File: config.mk
export PLATFORM = ihp-sg13g2
export DESIGN_NAME = dht11_responder
export DESIGN_NICKNAME = d
export VERILOG_FILES = /design/src/rtl/dht11_pkg.sv /design/src/rtl/dht11_us_tick.sv /design/src/rtl/dht11_responder.sv
export SDC_FILE = /design/constraint.sdc
export NUM_CORES = 1
export LEC_CHECK = 0
export BUFFER_PORTS_ARGS = -buffer_cell sg13g2_buf_2
export CAP_MARGIN = 5
export CORE_MARGIN = 20
export CORE_UTILIZATION = 35
export DETAILED_ROUTE_END_ITERATION = 8
export PLACE_DENSITY = 0.64
export SLEW_MARGIN = 20
export SYNTH_ARGS = -nofsm -noshare
export SYNTH_HDL_FRONTEND = slang
export SYNTH_SLANG_ARGS = --single-unit
File: constraint.sdc
create_clock -name clk -period 2.3 [get_ports clk]
set_input_delay 0.46 -clock clk [delete_from_list [all_inputs] [get_ports clk]]
set_output_delay 0.46 -clock clk [all_outputs]
set_load 0.02 [all_outputs]
File: src/rtl/dht11_pkg.sv
// dht11_pkg
// Shared definitions for the DHT11 responder and its companions:
//   - FSM state encodings, also decoded by the LED status display
//   - default microsecond timing constants, shared with the host controller
//   - frame size and microsecond counter width
//   - the DHT11 checksum function
package dht11_pkg;

    // FSM encodings (4 bits so the LED display can show them directly)
    localparam logic [3:0] ST_IDLE      = 4'd0;
    localparam logic [3:0] ST_HOST_LOW  = 4'd1;
    localparam logic [3:0] ST_TURN      = 4'd2;
    localparam logic [3:0] ST_RESP_LOW  = 4'd3;
    localparam logic [3:0] ST_RESP_HIGH = 4'd4;
    localparam logic [3:0] ST_BIT_LOW   = 4'd5;
    localparam logic [3:0] ST_BIT_HIGH  = 4'd6;
    localparam logic [3:0] ST_EOF_LOW   = 4'd7;

    // Default protocol timing, in microseconds
    localparam int DEF_CLKS_PER_US  = 100;
    localparam int DEF_START_MIN_US = 18000;
    localparam int DEF_TURN_US      = 30;
    localparam int DEF_RESP_LOW_US  = 80;
    localparam int DEF_RESP_HIGH_US = 80;
    localparam int DEF_BIT_LOW_US   = 50;
    localparam int DEF_ZERO_HIGH_US = 26;
    localparam int DEF_ONE_HIGH_US  = 70;

    // Frame: hum_int, hum_dec, tmp_int, tmp_dec, checksum
    localparam int FRAME_BITS = 40;

    // Wide enough for the longest phase (the start-pulse qualifier)
    localparam int US_W = 16;

    // Byte sum modulo 256
    function automatic logic [7:0] dht11_csum(
        input logic [7:0] b0,
        input logic [7:0] b1,
        input logic [7:0] b2,
        input logic [7:0] b3
    );
        return b0 + b1 + b2 + b3;
    endfunction

endpackage

File: src/rtl/dht11_us_tick.sv
// dht11_us_tick
// Microsecond prescaler. Emits a one-clock tick every CLKS_PER_US clocks.
// A synchronous restart forces the count back to zero, so the first tick
// after a restart arrives exactly CLKS_PER_US clocks later.
// Ports:
//   clk      system clock
//   rst      asynchronous active-high reset
//   restart  synchronous restart of the prescaler
//   tick     one-clock pulse per microsecond
module dht11_us_tick #(
    parameter int CLKS_PER_US = 100
) (
    input  logic clk,
    input  logic rst,
    input  logic restart,
    output logic tick
);

    localparam int CW = (CLKS_PER_US > 1) ? $clog2(CLKS_PER_US) : 1;
    localparam logic [CW-1:0] LAST = CW'(CLKS_PER_US - 1);

    logic [CW-1:0] cnt_reg;

    always_ff @(posedge clk or posedge rst) begin
        if (rst) begin
            cnt_reg <= '0;
        end else if (restart || cnt_reg == LAST) begin
            cnt_reg <= '0;
        end else begin
            cnt_reg <= cnt_reg + 1'b1;
        end
    end

    assign tick = (cnt_reg == LAST);

endmodule

File: src/rtl/dht11_responder.sv
// dht11_responder
// Device-side DHT11 emulator. Qualifies a host start pulse on the open-drain
// line, answers with the 80/80 us handshake and serialises a 40-bit frame
// {hum_int, hum_dec, tmp_int, tmp_dec, csum}, MSB first.
// Ports:
//   clk           system clock
//   rst           asynchronous active-high reset
//   dht_in        sensed bus level (asynchronous, 1 = high)
//   dht_oe        1 = pull the bus low, 0 = release (registered)
//   hum_int..tmp_dec  payload bytes, captured at start acceptance
//   csum_err_inj  invert checksum bit 0 for the frame being captured
//   busy          high from start acceptance until the frame ends
//   frame_done    one-cycle pulse at the end of a complete frame
//   abort         one-cycle pulse when a collision ends the frame
//   state         current FSM encoding for the LED display
module dht11_responder
    import dht11_pkg::*;
#(
    parameter int CLKS_PER_US  = DEF_CLKS_PER_US,
    parameter int START_MIN_US = DEF_START_MIN_US,
    parameter int TURN_US      = DEF_TURN_US,
    parameter int RESP_LOW_US  = DEF_RESP_LOW_US,
    parameter int RESP_HIGH_US = DEF_RESP_HIGH_US,
    parameter int BIT_LOW_US   = DEF_BIT_LOW_US,
    parameter int ZERO_HIGH_US = DEF_ZERO_HIGH_US,
    parameter int ONE_HIGH_US  = DEF_ONE_HIGH_US
) (
    input  logic       clk,
    input  logic       rst,
    input  logic       dht_in,
    output logic       dht_oe,
    input  logic [7:0] hum_int,
    input  logic [7:0] hum_dec,
    input  logic [7:0] tmp_int,
    input  logic [7:0] tmp_dec,
    input  logic       csum_err_inj,
    output logic       busy,
    output logic       frame_done,
    output logic       abort,
    output logic [3:0] state
);

    // Last microsecond index of each timed phase
    localparam logic [US_W-1:0] START_LIM      = US_W'(START_MIN_US);
    localparam logic [US_W-1:0] TURN_LAST      = US_W'(TURN_US - 1);
    localparam logic [US_W-1:0] RESP_LOW_LAST  = US_W'(RESP_LOW_US - 1);
    localparam logic [US_W-1:0] RESP_HIGH_LAST = US_W'(RESP_HIGH_US - 1);
    localparam logic [US_W-1:0] BIT_LOW_LAST   = US_W'(BIT_LOW_US - 1);
    localparam logic [US_W-1:0] ZERO_LAST      = US_W'(ZERO_HIGH_US - 1);
    localparam logic [US_W-1:0] ONE_LAST       = US_W'(ONE_HIGH_US - 1);
    localparam logic [5:0]      LAST_BIT       = 6'(FRAME_BITS - 1);

    logic [1:0]            sync_reg;
    logic                  bus_lvl;
    logic [3:0]            state_reg, state_next;
    logic [US_W-1:0]       us_cnt_reg;
    logic [5:0]            bit_cnt_reg;
    logic [FRAME_BITS-1:0] shift_reg;
    logic                  dht_oe_reg, frame_done_reg, abort_reg;
    logic                  tick, restart;
    logic [US_W-1:0]       phase_last;
    logic                  phase_end, collision, host_low_sat, turn_entry, bit_advance;

    // Two-flop synchroniser; resets to the idle (high) bus level
    always_ff @(posedge clk or posedge rst) begin
        if (rst) begin
            sync_reg <= 2'b11;
        end else begin
            sync_reg <= {sync_reg[0], dht_in};
        end
    end
    assign bus_lvl = sync_reg[1];

    // Every state entry restarts the prescaler, so phases are exact multiples
    // of CLKS_PER_US clocks.
    assign restart = (state_next != state_reg);

    dht11_us_tick #(
        .CLKS_PER_US(CLKS_PER_US)
    ) u_us_tick (
        .clk    (clk),
        .rst    (rst),
        .restart(restart),
        .tick   (tick)
    );

    always_comb begin
        phase_last = '0;
        case (state_reg)
            ST_TURN:      phase_last = TURN_LAST;
            ST_RESP_LOW:  phase_last = RESP_LOW_LAST;
            ST_RESP_HIGH: phase_last = RESP_HIGH_LAST;
            ST_BIT_LOW:   phase_last = BIT_LOW_LAST;
            ST_BIT_HIGH:  phase_last = shift_reg[FRAME_BITS-1] ? ONE_LAST : ZERO_LAST;
            ST_EOF_LOW:   phase_last = BIT_LOW_LAST;
            default:      phase_last = '0;
        endcase
    end

    assign phase_end    = tick && (us_cnt_reg == phase_last);
    assign host_low_sat = (us_cnt_reg >= START_LIM);

    // During the first microsecond of a released phase the synchroniser may
    // still show our own preceding low, so the bus is only trusted from tick 1.
    assign collision = ((state_reg == ST_RESP_HIGH) || (state_reg == ST_BIT_HIGH))
                       && (us_cnt_reg != '0) && !bus_lvl;

    always_comb begin
        state_next = state_reg;
        case (state_reg)
            ST_IDLE:      if (!bus_lvl) state_next = ST_HOST_LOW;
            ST_HOST_LOW:  if (bus_lvl) state_next = host_low_sat ? ST_TURN : ST_IDLE;
            ST_TURN:      if (phase_end) state_next = ST_RESP_LOW;
            ST_RESP_LOW:  if (phase_end) state_next = ST_RESP_HIGH;
            ST_RESP_HIGH: begin
                if (collision)      state_next = ST_IDLE;
                else if (phase_end) state_next = ST_BIT_LOW;
            end
            ST_BIT_LOW:   if (phase_end) state_next = ST_BIT_HIGH;
            ST_BIT_HIGH: begin
                if (collision)      state_next = ST_IDLE;
                else if (phase_end) state_next = (bit_cnt_reg == LAST_BIT) ? ST_EOF_LOW : ST_BIT_LOW;
            end
            ST_EOF_LOW:   if (phase_end) state_next = ST_IDLE;
            default:      state_next = ST_IDLE;
        endcase
    end

    assign turn_entry  = (state_next == ST_TURN) && (state_reg != ST_TURN);
    assign bit_advance = (state_reg == ST_BIT_HIGH) && (state_next == ST_BIT_LOW);

    always_ff @(posedge clk or posedge rst) begin
        if (rst) begin
            state_reg      <= ST_IDLE;
            us_cnt_reg     <= '0;
            bit_cnt_reg    <= '0;
            shift_reg      <= '0;
            dht_oe_reg     <= 1'b0;
            frame_done_reg <= 1'b0;
            abort_reg      <= 1'b0;
        end else begin
            state_reg <= state_next;

            // Microsecond count within the current phase. Idle needs no
            // count, and the start qualifier saturates at its threshold.
            if (restart) begin
                us_cnt_reg <= '0;
            end else if (tick && (state_reg != ST_IDLE)
                         && !((state_reg == ST_HOST_LOW) && host_low_sat)) begin
                us_cnt_reg <= us_cnt_reg + 1'b1;
            end

            // Payload is frozen here; later input changes do not affect the frame
            if (turn_entry) begin
                bit_cnt_reg <= '0;
                shift_reg   <= {hum_int, hum_dec, tmp_int, tmp_dec,
                                dht11_csum(hum_int, hum_dec, tmp_int, tmp_dec)
                                ^ {7'd0, csum_err_inj}};
            end else if (bit_advance) begin
                bit_cnt_reg <= bit_cnt_reg + 1'b1;
                shift_reg   <= {shift_reg[FRAME_BITS-2:0], 1'b0};
            end

            // Driven from the next state so the pin changes with the state
            dht_oe_reg     <= (state_next == ST_RESP_LOW) || (state_next == ST_BIT_LOW)
                              || (state_next == ST_EOF_LOW);
            frame_done_reg <= (state_reg == ST_EOF_LOW) && (state_next == ST_IDLE);
            abort_reg      <= collision;
        end
    end

    assign dht_oe     = dht_oe_reg;
    assign frame_done = frame_done_reg;
    assign abort      = abort_reg;
    assign state      = state_reg;
    assign busy       = (state_reg >= ST_TURN);

endmodule

==> impl_metrics.sql, run 1 <==
INSERT INTO impl_metrics (metric_group, metric, value, unit) VALUES
('timing', 'timing.slew.headroom', '87.08', '%'),
('clock_tree', 'clock_sink_count', '77', ''),
('setup_path', 'cp-start-kind', 'input port', ''),
('floorplan', 'die_width', '198.8', 'µm'),
('outcome', 'outcome', 'finished with violations', ''),
('yosys', 'synthesized_instance_count', '527', ''),
('place', 'placed_area', '9179', 'µm²'),
('setup_path', 'rr_worst_depth', '12', ''),
('final_layout', 'post-route-util', '40.51', '%'),
('min_path', 'hold_end', 'sync_reg[1]', ''),
('setup_path', 'worst-endpoint-required', '2440', 'ps'),
('setup_path', 'timing.rr.end', 'u_us_tick.cnt_reg[0]', ''),
('clock_tree', 'cts_htree_levels', '4', ''),
('setup_path', 'crit_path_cell_trace', 'buf_2, or2_2, a221oi_1, xnor2_1, a221oi_1, or3_2, nand3_1, a221oi_1, or3_2, a21oi_1, nor4_1', ''),
('outcome', 'violations', 'fanout limit', ''),
('timing', 'finalHoldWorstSlack', '192.7', 'ps'),
('place', 'number_of_port_buffers', '42', ''),
('final_layout', 'areaGrowthSynthToFinish', '12.62', '%'),
('job', 'max_cap_viol_count', '0', ''),
('floorplan', 'core_area', '24550', 'µm²'),
('timing', 'fin_crit_sh', '88.25', '%'),
('yosys', 'synth_seq_area_share', '42.72', '%'),
('clock_tree', 'cts_setup_buffers', '0', ''),
('setup_path', 'worst_ep_arrival_time', '2170', 'ps'),
('final_layout', 'antenna_diode_count', '0', ''),
('timing', 'post-route-min-period', '2030', 'ps'),
('pwr', 'power.static_leakage', '0.9678', 'µW'),
('clock_tree', 'clockBufferDepth', '2', ''),
('min_path', 'hold_path.class', 'flop to flop', ''),
('timing', 'fin_worst_skew', '3.975', 'ps'),
('final_layout', 'mostFrequentLayoutCells', 'dfrbpq_1, mux2_1, xnor2_1', ''),
('min_path', 'whs_path_depth', '0', ''),
('global_routing', 'number_of_global_route_vias_before_repair', '3940', ''),
('final_layout', 'largest_reg_flops', '40', ''),
('setup_path', 'worst-path-max-fanout', '7', ''),
('clock_tree', 'insertion_delay', '300', 'ps'),
('global_routing', 'grt_first_pass_wirelength', '24.59', 'mm'),
('routing', 'dr_total_vias', '3729', ''),
('timing', 'max_slew.worst_pin.slew', '324.0', 'ps'),
('place', 'place.gp.congestion', '0.5105', ''),
('final_layout', 'final_cell_area', '9945', 'µm²'),
('setup_path', 'slowest_delay', '240', 'ps'),
('pwr', 'vdd.ir_drop.worst', '4196', 'µV'),
('clock_tree', 'cts_hold_buf', '0', ''),
('clock_tree', 'post_cts.resized_instances', '0', ''),
('global_routing', 'grt_antenna_before_repair', '0', ''),
('pwr', 'power.density_cell_area', '364.0', 'nW/µm²'),
('floorplan', 'taps', '0', ''),
('timing', 'fin_tns_setup', '0', 'ps'),
('yosys', 'syn-num-nets', '563', ''),
('timing', 'fanout_violations', '1', ''),
('timing', 'max_clock_freq', '0.4927', 'GHz'),
('floorplan', 'ioPinCount', '44', ''),
('final_layout', 'final_net_count', '627', ''),
('yosys', 'mappedNetlistArea', '8831', 'µm²'),
('yosys', 'synth-main-ff-cell', 'dfrbpq_1', ''),
('routing', 'drtAntennaViolNets', '0', ''),
('setup_path', 'timing.critical_path.to_type', 'flop', ''),
('global_routing', 'gr-usage-all-layers', '5.373', '%'),
('timing', 'slew_violations', '0', ''),
('routing', 'via_cell_ratio', '6.299', ''),
('yosys', 'post_synth_num_cell_types', '34', ''),
('floorplan', 'row_count', '41', ''),
('min_path', 'launch_point_of_the_worst_hold_path', 'sync_reg[0]', ''),
('routing', 'drtIter0Drc', '178', ''),
('routing', 'drt_first_pass_iters', '4', ''),
('global_routing', 'grt_remaining_overflow', '0', ''),
('final_layout', 'final_layout_size_suffix_gt1_share', '11.82', '%'),
('routing', 'routed_wl', '15.06', 'mm'),
('place', 'post-dp-hpwl', '11.86', 'mm'),
('floorplan', 'die-area', '39540', 'µm²');
worst max-delay path by stage:
stage	start	endpoint	slack, ps	depth (start not counted)
after floorplan	hum_dec[1]	shift_reg[5]	250	11
after global placement	hum_dec[1]	shift_reg[7]	90	11
after detailed placement	hum_dec[1]	shift_reg[7]	-3	11
after CTS	u_us_tick.cnt_reg[0]	shift_reg[1]	300	12
after global routing	state[2]	u_us_tick.cnt_reg[0]	60	12
final	hum_dec[1]	shift_reg[7]	270	11
per-layer routing:
metal | vias up | track usage, % | wire (µm)
Metal1 | 1993 | - | -
Metal2 | 1677 | 13.60 | 8200
Metal3 | 57 | 8.468 | 6585
Metal4 | 2 | 0 | 273
Metal5 | - | 0 | 4
power by group:
part / switching, µW / internal [µW]
sequential: 14.3 / 1800
clock: 437 / 1040
combinational: 176 / 150
cell usage after synthesis, types with 18 or more instances:
library cell	instances	area share, %
dfrbpq_1	77	43
mux2_1	66	14
xnor2_1	50	8.2
nand2_1	44	3.6
o21ai_1	33	3.4
nor2_1	30	2.5
and2_1	21	2.2
inv_1	20	1.2
nand3_1	20	2.1
xor2_1	20	3.3
buf_2	19	2.0
a21oi_1	18	1.8
per-stage QoR:
stage | worst slack [ps] | cells | power [µW]
6_report | 270.3 | 592 | 3620
3_3_place_gp | 90.89 | 572 | 2143
4_1_cts | 302.2 | 592 | 3645
5_1_grt | 64.06 | 592 | 3729
2_1_floorplan | 247.1 | 527 | 2073
3_5_place_dp | -2.683 | 572 | 2153
kinds of logic after synthesis:
family	after synthesis	synth area share, %
compound gates	69	7.805
xor+xnor	70	11.51
buf+inv	57	5.096
flops	77	42.72
mux	68	14.01
other cells	1	0.08219
simple gates	185	18.78
cell type report:
type	instances	area [µm²]	share of cell area, %
Timing Repair Buffer	82	689.5	6.933
Sequential cell	77	3772	37.93
Clock inverter	3	16.33	0.1642
Inverter	20	108.9	1.095
Tie cell	1	7.258	0.07298
Clock buffer	17	749.3	7.535
Multi-Input combinational cell	392	4601	46.27
worst max-delay path: cells and delay by family:
kind	cells	cell delay (ps)
xor gates and xnor gates	1	110
AOI/OAI and AO/OA	4	680
and+or+nand+nor	5	810
buffers and inverters	1	110
No activity file was read; power rests on OpenSTA's default activity.
==> run 2, diff against run 1 <==
PLACE_DENSITY = 0.51   (was 0.64)
==> run 2 against run 1 <==
  * The flow still finishes with violations (fanout limit)
  * Core utilization up 0.28 points
  * Sequential share of layout area down 0.26 points
  * Non-clock buffer count is 9 higher
  * Design area up 0.69%
  * Total power about the same
  * Critical path type is now flop to flop
  * Via count decreased by 0.94%
  * Critical path depth increased by 1
  * Setup slack lost 54 ps
  * Clock skew increased by 0.53 ps
==> impl_metrics.sql, run 2 (synthesis results as in run 1) <==
INSERT INTO impl_metrics (metric_group, metric, value, unit) VALUES
('outcome', 'outcome', 'finished with violations', ''),
('outcome', 'violations', 'fanout limit', ''),
('clock_tree', 'reg_clk_slew_reported_paths', '30', 'ps'),
('routing', 'detail_route.drc_violations', '0', ''),
('setup_path', 'timing.critical_path.to_type', 'flop', ''),
('clock_tree', 'clock_sink_count', '77', ''),
('timing', 'fin_crit_sh', '90.60', '%'),
('routing', 'dr_total_vias', '3694', ''),
('timing', 'max_slew.worst_pin.slew', '332.2', 'ps'),
('place', 'place.gp.congestion', '0.5055', ''),
('pwr', 'power.static_leakage', '0.9683', 'µW'),
('min_path', 'whs_path_depth', '0', ''),
('floorplan', 'row_count', '41', ''),
('job', 'max_cap_viol_count', '0', ''),
('routing', 'metal4_length', '189', 'µm'),
('timing', 'post-route-min-period', '2084', 'ps'),
('final_layout', 'layout.cells.most_common', 'dfrbpq_1', ''),
('floorplan', 'core_area', '24550', 'µm²'),
('floorplan', 'die_width', '198.8', 'µm'),
('routing', 'drtAntennaViolNets', '0', ''),
('timing', 'fin_worst_skew', '4.507', 'ps'),
('global_routing', 'grt_antenna_before_repair', '0', ''),
('floorplan', 'taps', '0', ''),
('routing', 'via_cell_ratio', '6.146', ''),
('setup_path', 'timing.reg2reg.setup_slack', '220', 'ps'),
('timing', 'fin_tns_setup', '0', 'ps'),
('floorplan', 'die-area', '39540', 'µm²'),
('global_routing', 'grt_start_max_net_pins', '17', ''),
('final_layout', 'post-route-util', '40.79', '%'),
('global_routing', 'gr-usage-all-layers', '5.469', '%'),
('clock_tree', 'post_cts.resized_instances', '0', ''),
('timing', 'report.final.hold_viol_count', '0', ''),
('final_layout', 'largest_reg_flops', '40', ''),
('setup_path', 'path_class', 'flop to flop', ''),
('pwr', 'power.density_cell_area', '361.8', 'nW/µm²'),
('timing', 'fanout_violations', '1', ''),
('pwr', 'vdd.ir_drop.worst', '9299', 'µV'),
('final_layout', 'mostFrequentLayoutCells', 'dfrbpq_1, mux2_1, xnor2_1', ''),
('timing', 'final-setup-viol-count', '0', ''),
('global_routing', 'grt_first_pass_wirelength', '24.50', 'mm'),
('final_layout', 'multi_input_comb_area', '4601', 'µm²'),
('final_layout', 'antenna_diode_count', '0', ''),
('clock_tree', 'cts_root_buffer', 'buf_8', ''),
('timing', 'rsz_0062_raised_after_global_routing', 'false', ''),
('clock_tree', 'numCtsBuffers', '17', ''),
('routing', 'wl_per_cell', '25.84', 'µm'),
('setup_path', 'cp-start-kind', 'flop', ''),
('min_path', 'hold_path.class', 'flop to flop', ''),
('setup_path', 'worst-endpoint-required', '2480', 'ps'),
('routing', 'detailroute.wirelength.metal3', '6.679', 'mm'),
('final_layout', 'final_net_count', '636', ''),
('global_routing', 'number_of_global_route_vias_before_repair', '3847', ''),
('routing', 'drt_first_pass_iters', '4', ''),
('routing', 'routed_wl', '15.53', 'mm'),
('final_layout', 'final_layout_size_suffix_gt1_share', '11.65', '%'),
('floorplan', 'start_util', '35.97', '%'),
('final_layout', 'areaGrowthSynthToFinish', '13.40', '%'),
('global_routing', 'grt_remaining_overflow', '0', ''),
('place', 'number_of_port_buffers', '42', ''),
('place', 'post-dp-hpwl', '12.22', 'mm'),
('clock_tree', 'cts_htree_levels', '4', ''),
('clock_tree', 'insertion_delay', '300', 'ps'),
('routing', 'routed_metal2_length', '8.656', 'mm'),
('floorplan', 'die_h', '198.8', 'µm'),
('final_layout', 'fillerInstances', '1518', ''),
('setup_path', 'worst_ep_arrival_time', '2260', 'ps'),
('final_layout', 'sequential_area', '3772', 'µm²'),
('routing', 'drtIter0Drc', '155', ''),
('timing', 'max_clock_freq', '0.4799', 'GHz'),
('clock_tree', 'clock_tree_from_tritoncts', 'built', ''),
('setup_path', 'rr_worst_depth', '12', ''),
('floorplan', 'ioPinCount', '44', ''),
('timing', 'slew_violations', '0', ''),
('setup_path', 'worst-path-max-fanout', '8', ''),
('timing', 'timing.slew.headroom', '86.75', '%'),
('clock_tree', 'clockBufferDepth', '2', '');
## run 2: final cells by class
type	count	area share [%]
timing repair buffer	91	7.574
tie	1	0.07248
clock buffer	17	7.483
inverter	20	1.087
multi-input combinational	392	45.95
sequential	77	37.67
clock inverter	3	0.1631
## run 2: what timing repair did
action | 4_1_cts | 5_1_grt
setup endpoints to repair | 0 | 3
setup buffers | 0 | 3
hold buffers | 0 | 0
## run 2: through the flow
stage	setup slack, ps	std cells	power (µW)	hold slack (ps)	cell area (µm²)
2_1_floorplan	247.1	527	2073	183.6	8831
3_3_place_gp	90.87	578	2153	191.8	9208
3_5_place_dp	51.30	578	2158	185.4	9208
4_1_cts	194.8	598	3656	200.1	9974
5_1_grt	25.45	601	3745	205.7	10010
6_report	216.2	601	3623	196.2	10010
## run 2: metal layers
| metal | track usage [%] | up-vias | share of wire, % |
|---|---|---|---|
| Metal5 | 0 | - | 0.013 |
| Metal4 | 0.1018 | 2 | 1.2 |
| Metal3 | 8.740 | 40 | 43 |
| Metal2 | 13.59 | 1642 | 56 |
| Metal1 | - | 2010 | - |
## run 2: worst max-delay path, cell delays in order (launching register included)
cell and delay (ps):
dfrbpq_1 240, buf_1 100, nor2_1 170, or3_1 140, nand3_1 100, or3_1 190
nor4_1 200, buf_2 160, buf_8 90, buf_2 80, buf_1 170, mux2_1 200
mux2_2 130
## run 2: power by group
part | internal [µW] | switching, µW
logic | 150 | 180
clock network | 1040 | 438
registers | 1800 | 13.7
total | 2990 | 631
## run 2: path summary, 6_finish.rpt
| check | startpoint | end |
|---|---|---|
| setup / recovery | state[1] | shift_reg[25] |
| hold / removal | sync_reg[0] | sync_reg[1] |
| setup reg to reg | state[1] | shift_reg[25] |
| hold reg to reg | sync_reg[0] | sync_reg[1] |
| max in group asynchronous | rst | u_us_tick.cnt_reg[3] |
| min in group asynchronous | rst | shift_reg[22] |
==> run 3, diff against run 2 <==
ABC_AREA = 1   (was unset)
CELL_PAD_IN_SITES_DETAIL_PLACEMENT = 1   (was unset)
CELL_PAD_IN_SITES_GLOBAL_PLACEMENT = 1   (was unset)
PLACE_DENSITY = 0.62   (was 0.51)
==> run 3 against run 2 <==
  * The flow still finishes with violations (fanout limit)
  * Combinational power down 24%
  * Area after synthesis shrank 1.7%
  * Critical endpoint is now shift_reg[34]
  * Clock-buffer cell count did not move
  * Critical path type unchanged
  * Total power is 2.4% lower
  * Die area down 1.4%
  * Largest power group unchanged
  * Hold slack worse by 5.2 ps
==> impl_metrics.sql, run 3 <==
INSERT INTO impl_metrics (metric_group, metric, value, unit) VALUES
('outcome', 'outcome', 'finished with violations', ''),
('outcome', 'violations', 'fanout limit', ''),
('final_layout', 'areaGrowthSynthToFinish', '14.89', '%'),
('yosys', 'post_synth_num_cell_types', '31', ''),
('final_layout', 'final_net_count', '712', ''),
('setup_path', 'worst-path-max-fanout', '8', ''),
('routing', 'drtAntennaViolNets', '0', ''),
('routing', 'detail_route.drc_violations', '0', ''),
('floorplan', 'taps', '0', ''),
('setup_path', 'path_class', 'flop to flop', ''),
('timing', 'fin_tns_setup', '0', 'ps'),
('routing', 'drt_first_pass_iters', '4', ''),
('setup_path', 'cp-start-kind', 'flop', ''),
('final_layout', 'largest_reg_flops', '40', ''),
('clock_tree', 'cts_htree_levels', '4', ''),
('timing', 'max_slew.worst_pin.slew', '243.3', 'ps'),
('routing', 'via_cell_ratio', '5.842', ''),
('yosys', 'synth_seq_area_share', '43.48', '%'),
('yosys', 'synth-main-ff-cell', 'dfrbpq_1', ''),
('final_layout', 'post-route-util', '42.00', '%'),
('final_layout', 'final_cell_area', '9968', 'µm²'),
('timing', 'fin_crit_sh', '90.50', '%'),
('floorplan', 'core_area', '23730', 'µm²'),
('floorplan', 'die_width', '197.5', 'µm'),
('pwr', 'power.share.sequential', '50.9', '%'),
('yosys', 'post-synth-top-count-cell', 'nand2_1', ''),
('yosys', 'yosys.area.top_type_share', '43.48', '%'),
('global_routing', 'grt_remaining_overflow', '0', ''),
('pwr', 'power.static_leakage', '0.8512', 'µW'),
('floorplan', 'die-area', '38990', 'µm²'),
('timing', 'post-route-min-period', '2081', 'ps'),
('setup_path', 'worst_ep_arrival_time', '2260', 'ps'),
('job', 'max_cap_viol_count', '0', ''),
('timing', 'report.final.hold_viol_count', '0', ''),
('routing', 'routed_wl', '16.53', 'mm'),
('timing', 'rsz_0062_raised_after_global_routing', 'false', ''),
('place', 'placed_area', '9183', 'µm²'),
('yosys', 'synth_top_cell_by_area', 'dfrbpq_1', ''),
('timing', 'timing.slew.headroom', '90.30', '%'),
('clock_tree', 'clock_sink_count', '77', ''),
('pwr', 'comb_power_share', '7.1', '%'),
('global_routing', 'grt_first_pass_wirelength', '27.04', 'mm'),
('floorplan', 'die_h', '197.5', 'µm'),
('timing', 'slew_violations', '0', ''),
('floorplan', 'row_count', '40', ''),
('clock_tree', 'insertion_delay', '300', 'ps'),
('final_layout', 'layout.cells.most_common', 'nand2_1', ''),
('pwr', 'vdd.ir_drop.worst', '11020', 'µV'),
('pwr', 'cell_internal_pwr', '2939', 'µW'),
('clock_tree', 'reg_clk_slew_reported_paths', '30', 'ps'),
('global_routing', 'gr-usage-all-layers', '5.962', '%'),
('final_layout', 'antenna_diode_count', '0', ''),
('timing', 'fin_worst_skew', '6.010', 'ps'),
('yosys', 'syn-num-nets', '625', ''),
('final_layout', 'mostFrequentLayoutCells', 'nand2_1, dfrbpq_1, inv_1', ''),
('clock_tree', 'clockBufferDepth', '2', ''),
('final_layout', 'final_layout_size_suffix_gt1_share', '15.07', '%'),
('global_routing', 'grt_start_max_net_pins', '17', ''),
('setup_path', 'timing.critical_path.to_type', 'flop', ''),
('routing', 'detailroute.wirelength.metal3', '7.137', 'mm'),
('timing', 'max_clock_freq', '0.4804', 'GHz'),
('routing', 'routed_metal2_length', '9.242', 'mm'),
('routing', 'dr_total_vias', '3955', ''),
('timing', 'finalHoldWorstSlack', '191.0', 'ps'),
('place', 'place.gp.congestion', '0.5008', ''),
('clock_tree', 'numCtsBuffers', '17', ''),
('yosys', 'post_synth_most_frequent_cells', 'nand2_1, dfrbpq_1, inv_1', ''),
('pwr', 'power.density_cell_area', '354.9', 'nW/µm²'),
('pwr', 'switchingPower', '597.6', 'µW'),
('floorplan', 'ioPinCount', '44', ''),
('timing', 'fanout_violations', '1', ''),
('floorplan', 'start_util', '36.56', '%'),
('routing', 'drtIter0Drc', '132', ''),
('global_routing', 'grt_antenna_before_repair', '0', ''),
('pwr', 'switching_share', '16.89', '%'),
('place', 'post-dp-hpwl', '13.34', 'mm'),
('clock_tree', 'clock_tree_from_tritoncts', 'built', ''),
('timing', 'final-setup-viol-count', '0', ''),
('global_routing', 'number_of_global_route_vias_before_repair', '4426', ''),
('yosys', 'post_synth_main_area_contributors', 'dfrbpq_1, nand2_1, mux2_1', ''),
('yosys', 'synthesized_instance_count', '589', ''),
('clock_tree', 'cts_root_buffer', 'buf_8', ''),
('min_path', 'hold_path.class', 'flop to flop', ''),
('pwr', 'clock_power_share', '42.0', '%'),
('routing', 'wl_per_cell', '24.41', 'µm'),
('yosys', 'mappedNetlistArea', '8676', 'µm²'),
('yosys', 'synth-seq-cells', '77', ''),
('place', 'number_of_port_buffers', '42', ''),
('setup_path', 'worst-endpoint-required', '2480', 'ps'),
('yosys', 'mean_instance_size_in_the_synthesized_netlist', '14.73', 'µm²'),
('yosys', 'synth_warnings', '1', ''),
('routing', 'metal4_length', '145', 'µm');
## run 3: changes by cell type after synthesis, sizes merged, moves of 12 or more
cell   previous run  this run
buf              37        16
xnor2            50        33
inv              20        72
mux2             68        37
nor3             13        26
o21ai            33        45
nor2             31        59
nand2            44       111
xor2             20         5
and2             21         5
## run 3: power groups by stage
stage	Clock [µW]	Sequential [µW]	Combinational, µW
6_report	1490	1800	250
5_1_grt	1560	1800	285
4_1_cts	1510	1800	255
3_5_place_dp	0	1820	253
3_3_place_gp	0	1820	245
2_1_floorplan	0	1820	178
## run 3: cell type report
type	count	area, µm²
Inverter	72	411.9
Multi-Input combinational cell	423	4267
Timing Repair Buffer	84	742.1
Clock buffer	17	749.3
Fill cell	1691	13760
Clock inverter	3	16.33
Sequential cell	77	3774
Tie cell	1	7.258
## run 3: logic make-up after synthesis
logic type             after synthesis  share of synthesized area, %
AO/OA/AOI/OAI                       74                         7.799
multiplexers                        37                         7.737
flip-flops                          77                         43.48
other                                1                       0.08365
AND/OR/NAND/NOR                    274                         27.25
buffers and inverters               88                         7.298
XOR/XNOR                            38                         6.357
## run 3: through the flow
stage	std cells	setup WS, ps	total power, µW
2_1_floorplan	589	294.3	1998
3_3_place_gp	655	136.1	2062
3_5_place_dp	655	35.69	2070
4_1_cts	675	187.8	3570
5_1_grt	677	3.192	3650
6_report	677	218.6	3538
## run 3: timing repair
item	4_1_cts	5_1_grt
endpoints found under the setup margin	0	32
setup buffers	0	2
hold buffers	0	0
resized for setup	0	2
## run 3: path summary, 6_finish.rpt
check,from,cells past startpoint,slack (ps),endpoint
max,state[0],17,220,shift_reg[34]
min,sync_reg[0],0,190,sync_reg[1]
max reg2reg,state[0],17,220,shift_reg[34]
min reg2reg,sync_reg[0],0,190,sync_reg[1]
max in group asynchronous,rst,5,1210,shift_reg[20]
min in group asynchronous,rst,2,530,us_cnt_reg[0]
## run 3: layer usage
layer,up-vias,track usage (%),part of all wire [%]
Metal4,0,0.1024,0.88
Metal2,1791,14.92,56
Metal1,2142,-,-
Metal5,-,0,0
Metal3,22,9.445,43
## run 3: critical path: stages, from the launching register on
cell and delay (ps):
dfrbpq_1 240, inv_4 60, nand2_2 60, nor2_1 60, nand2_1 50, nor2b_2 130
nand2b_1 100, nand3_1 120, nor3_2 100, nand2_2 110, inv_2 60, nand2_1 50
o21ai_1 50, nor2b_2 130, nand2_1 90, nand2_2 130, buf_1 220, mux2_1 210
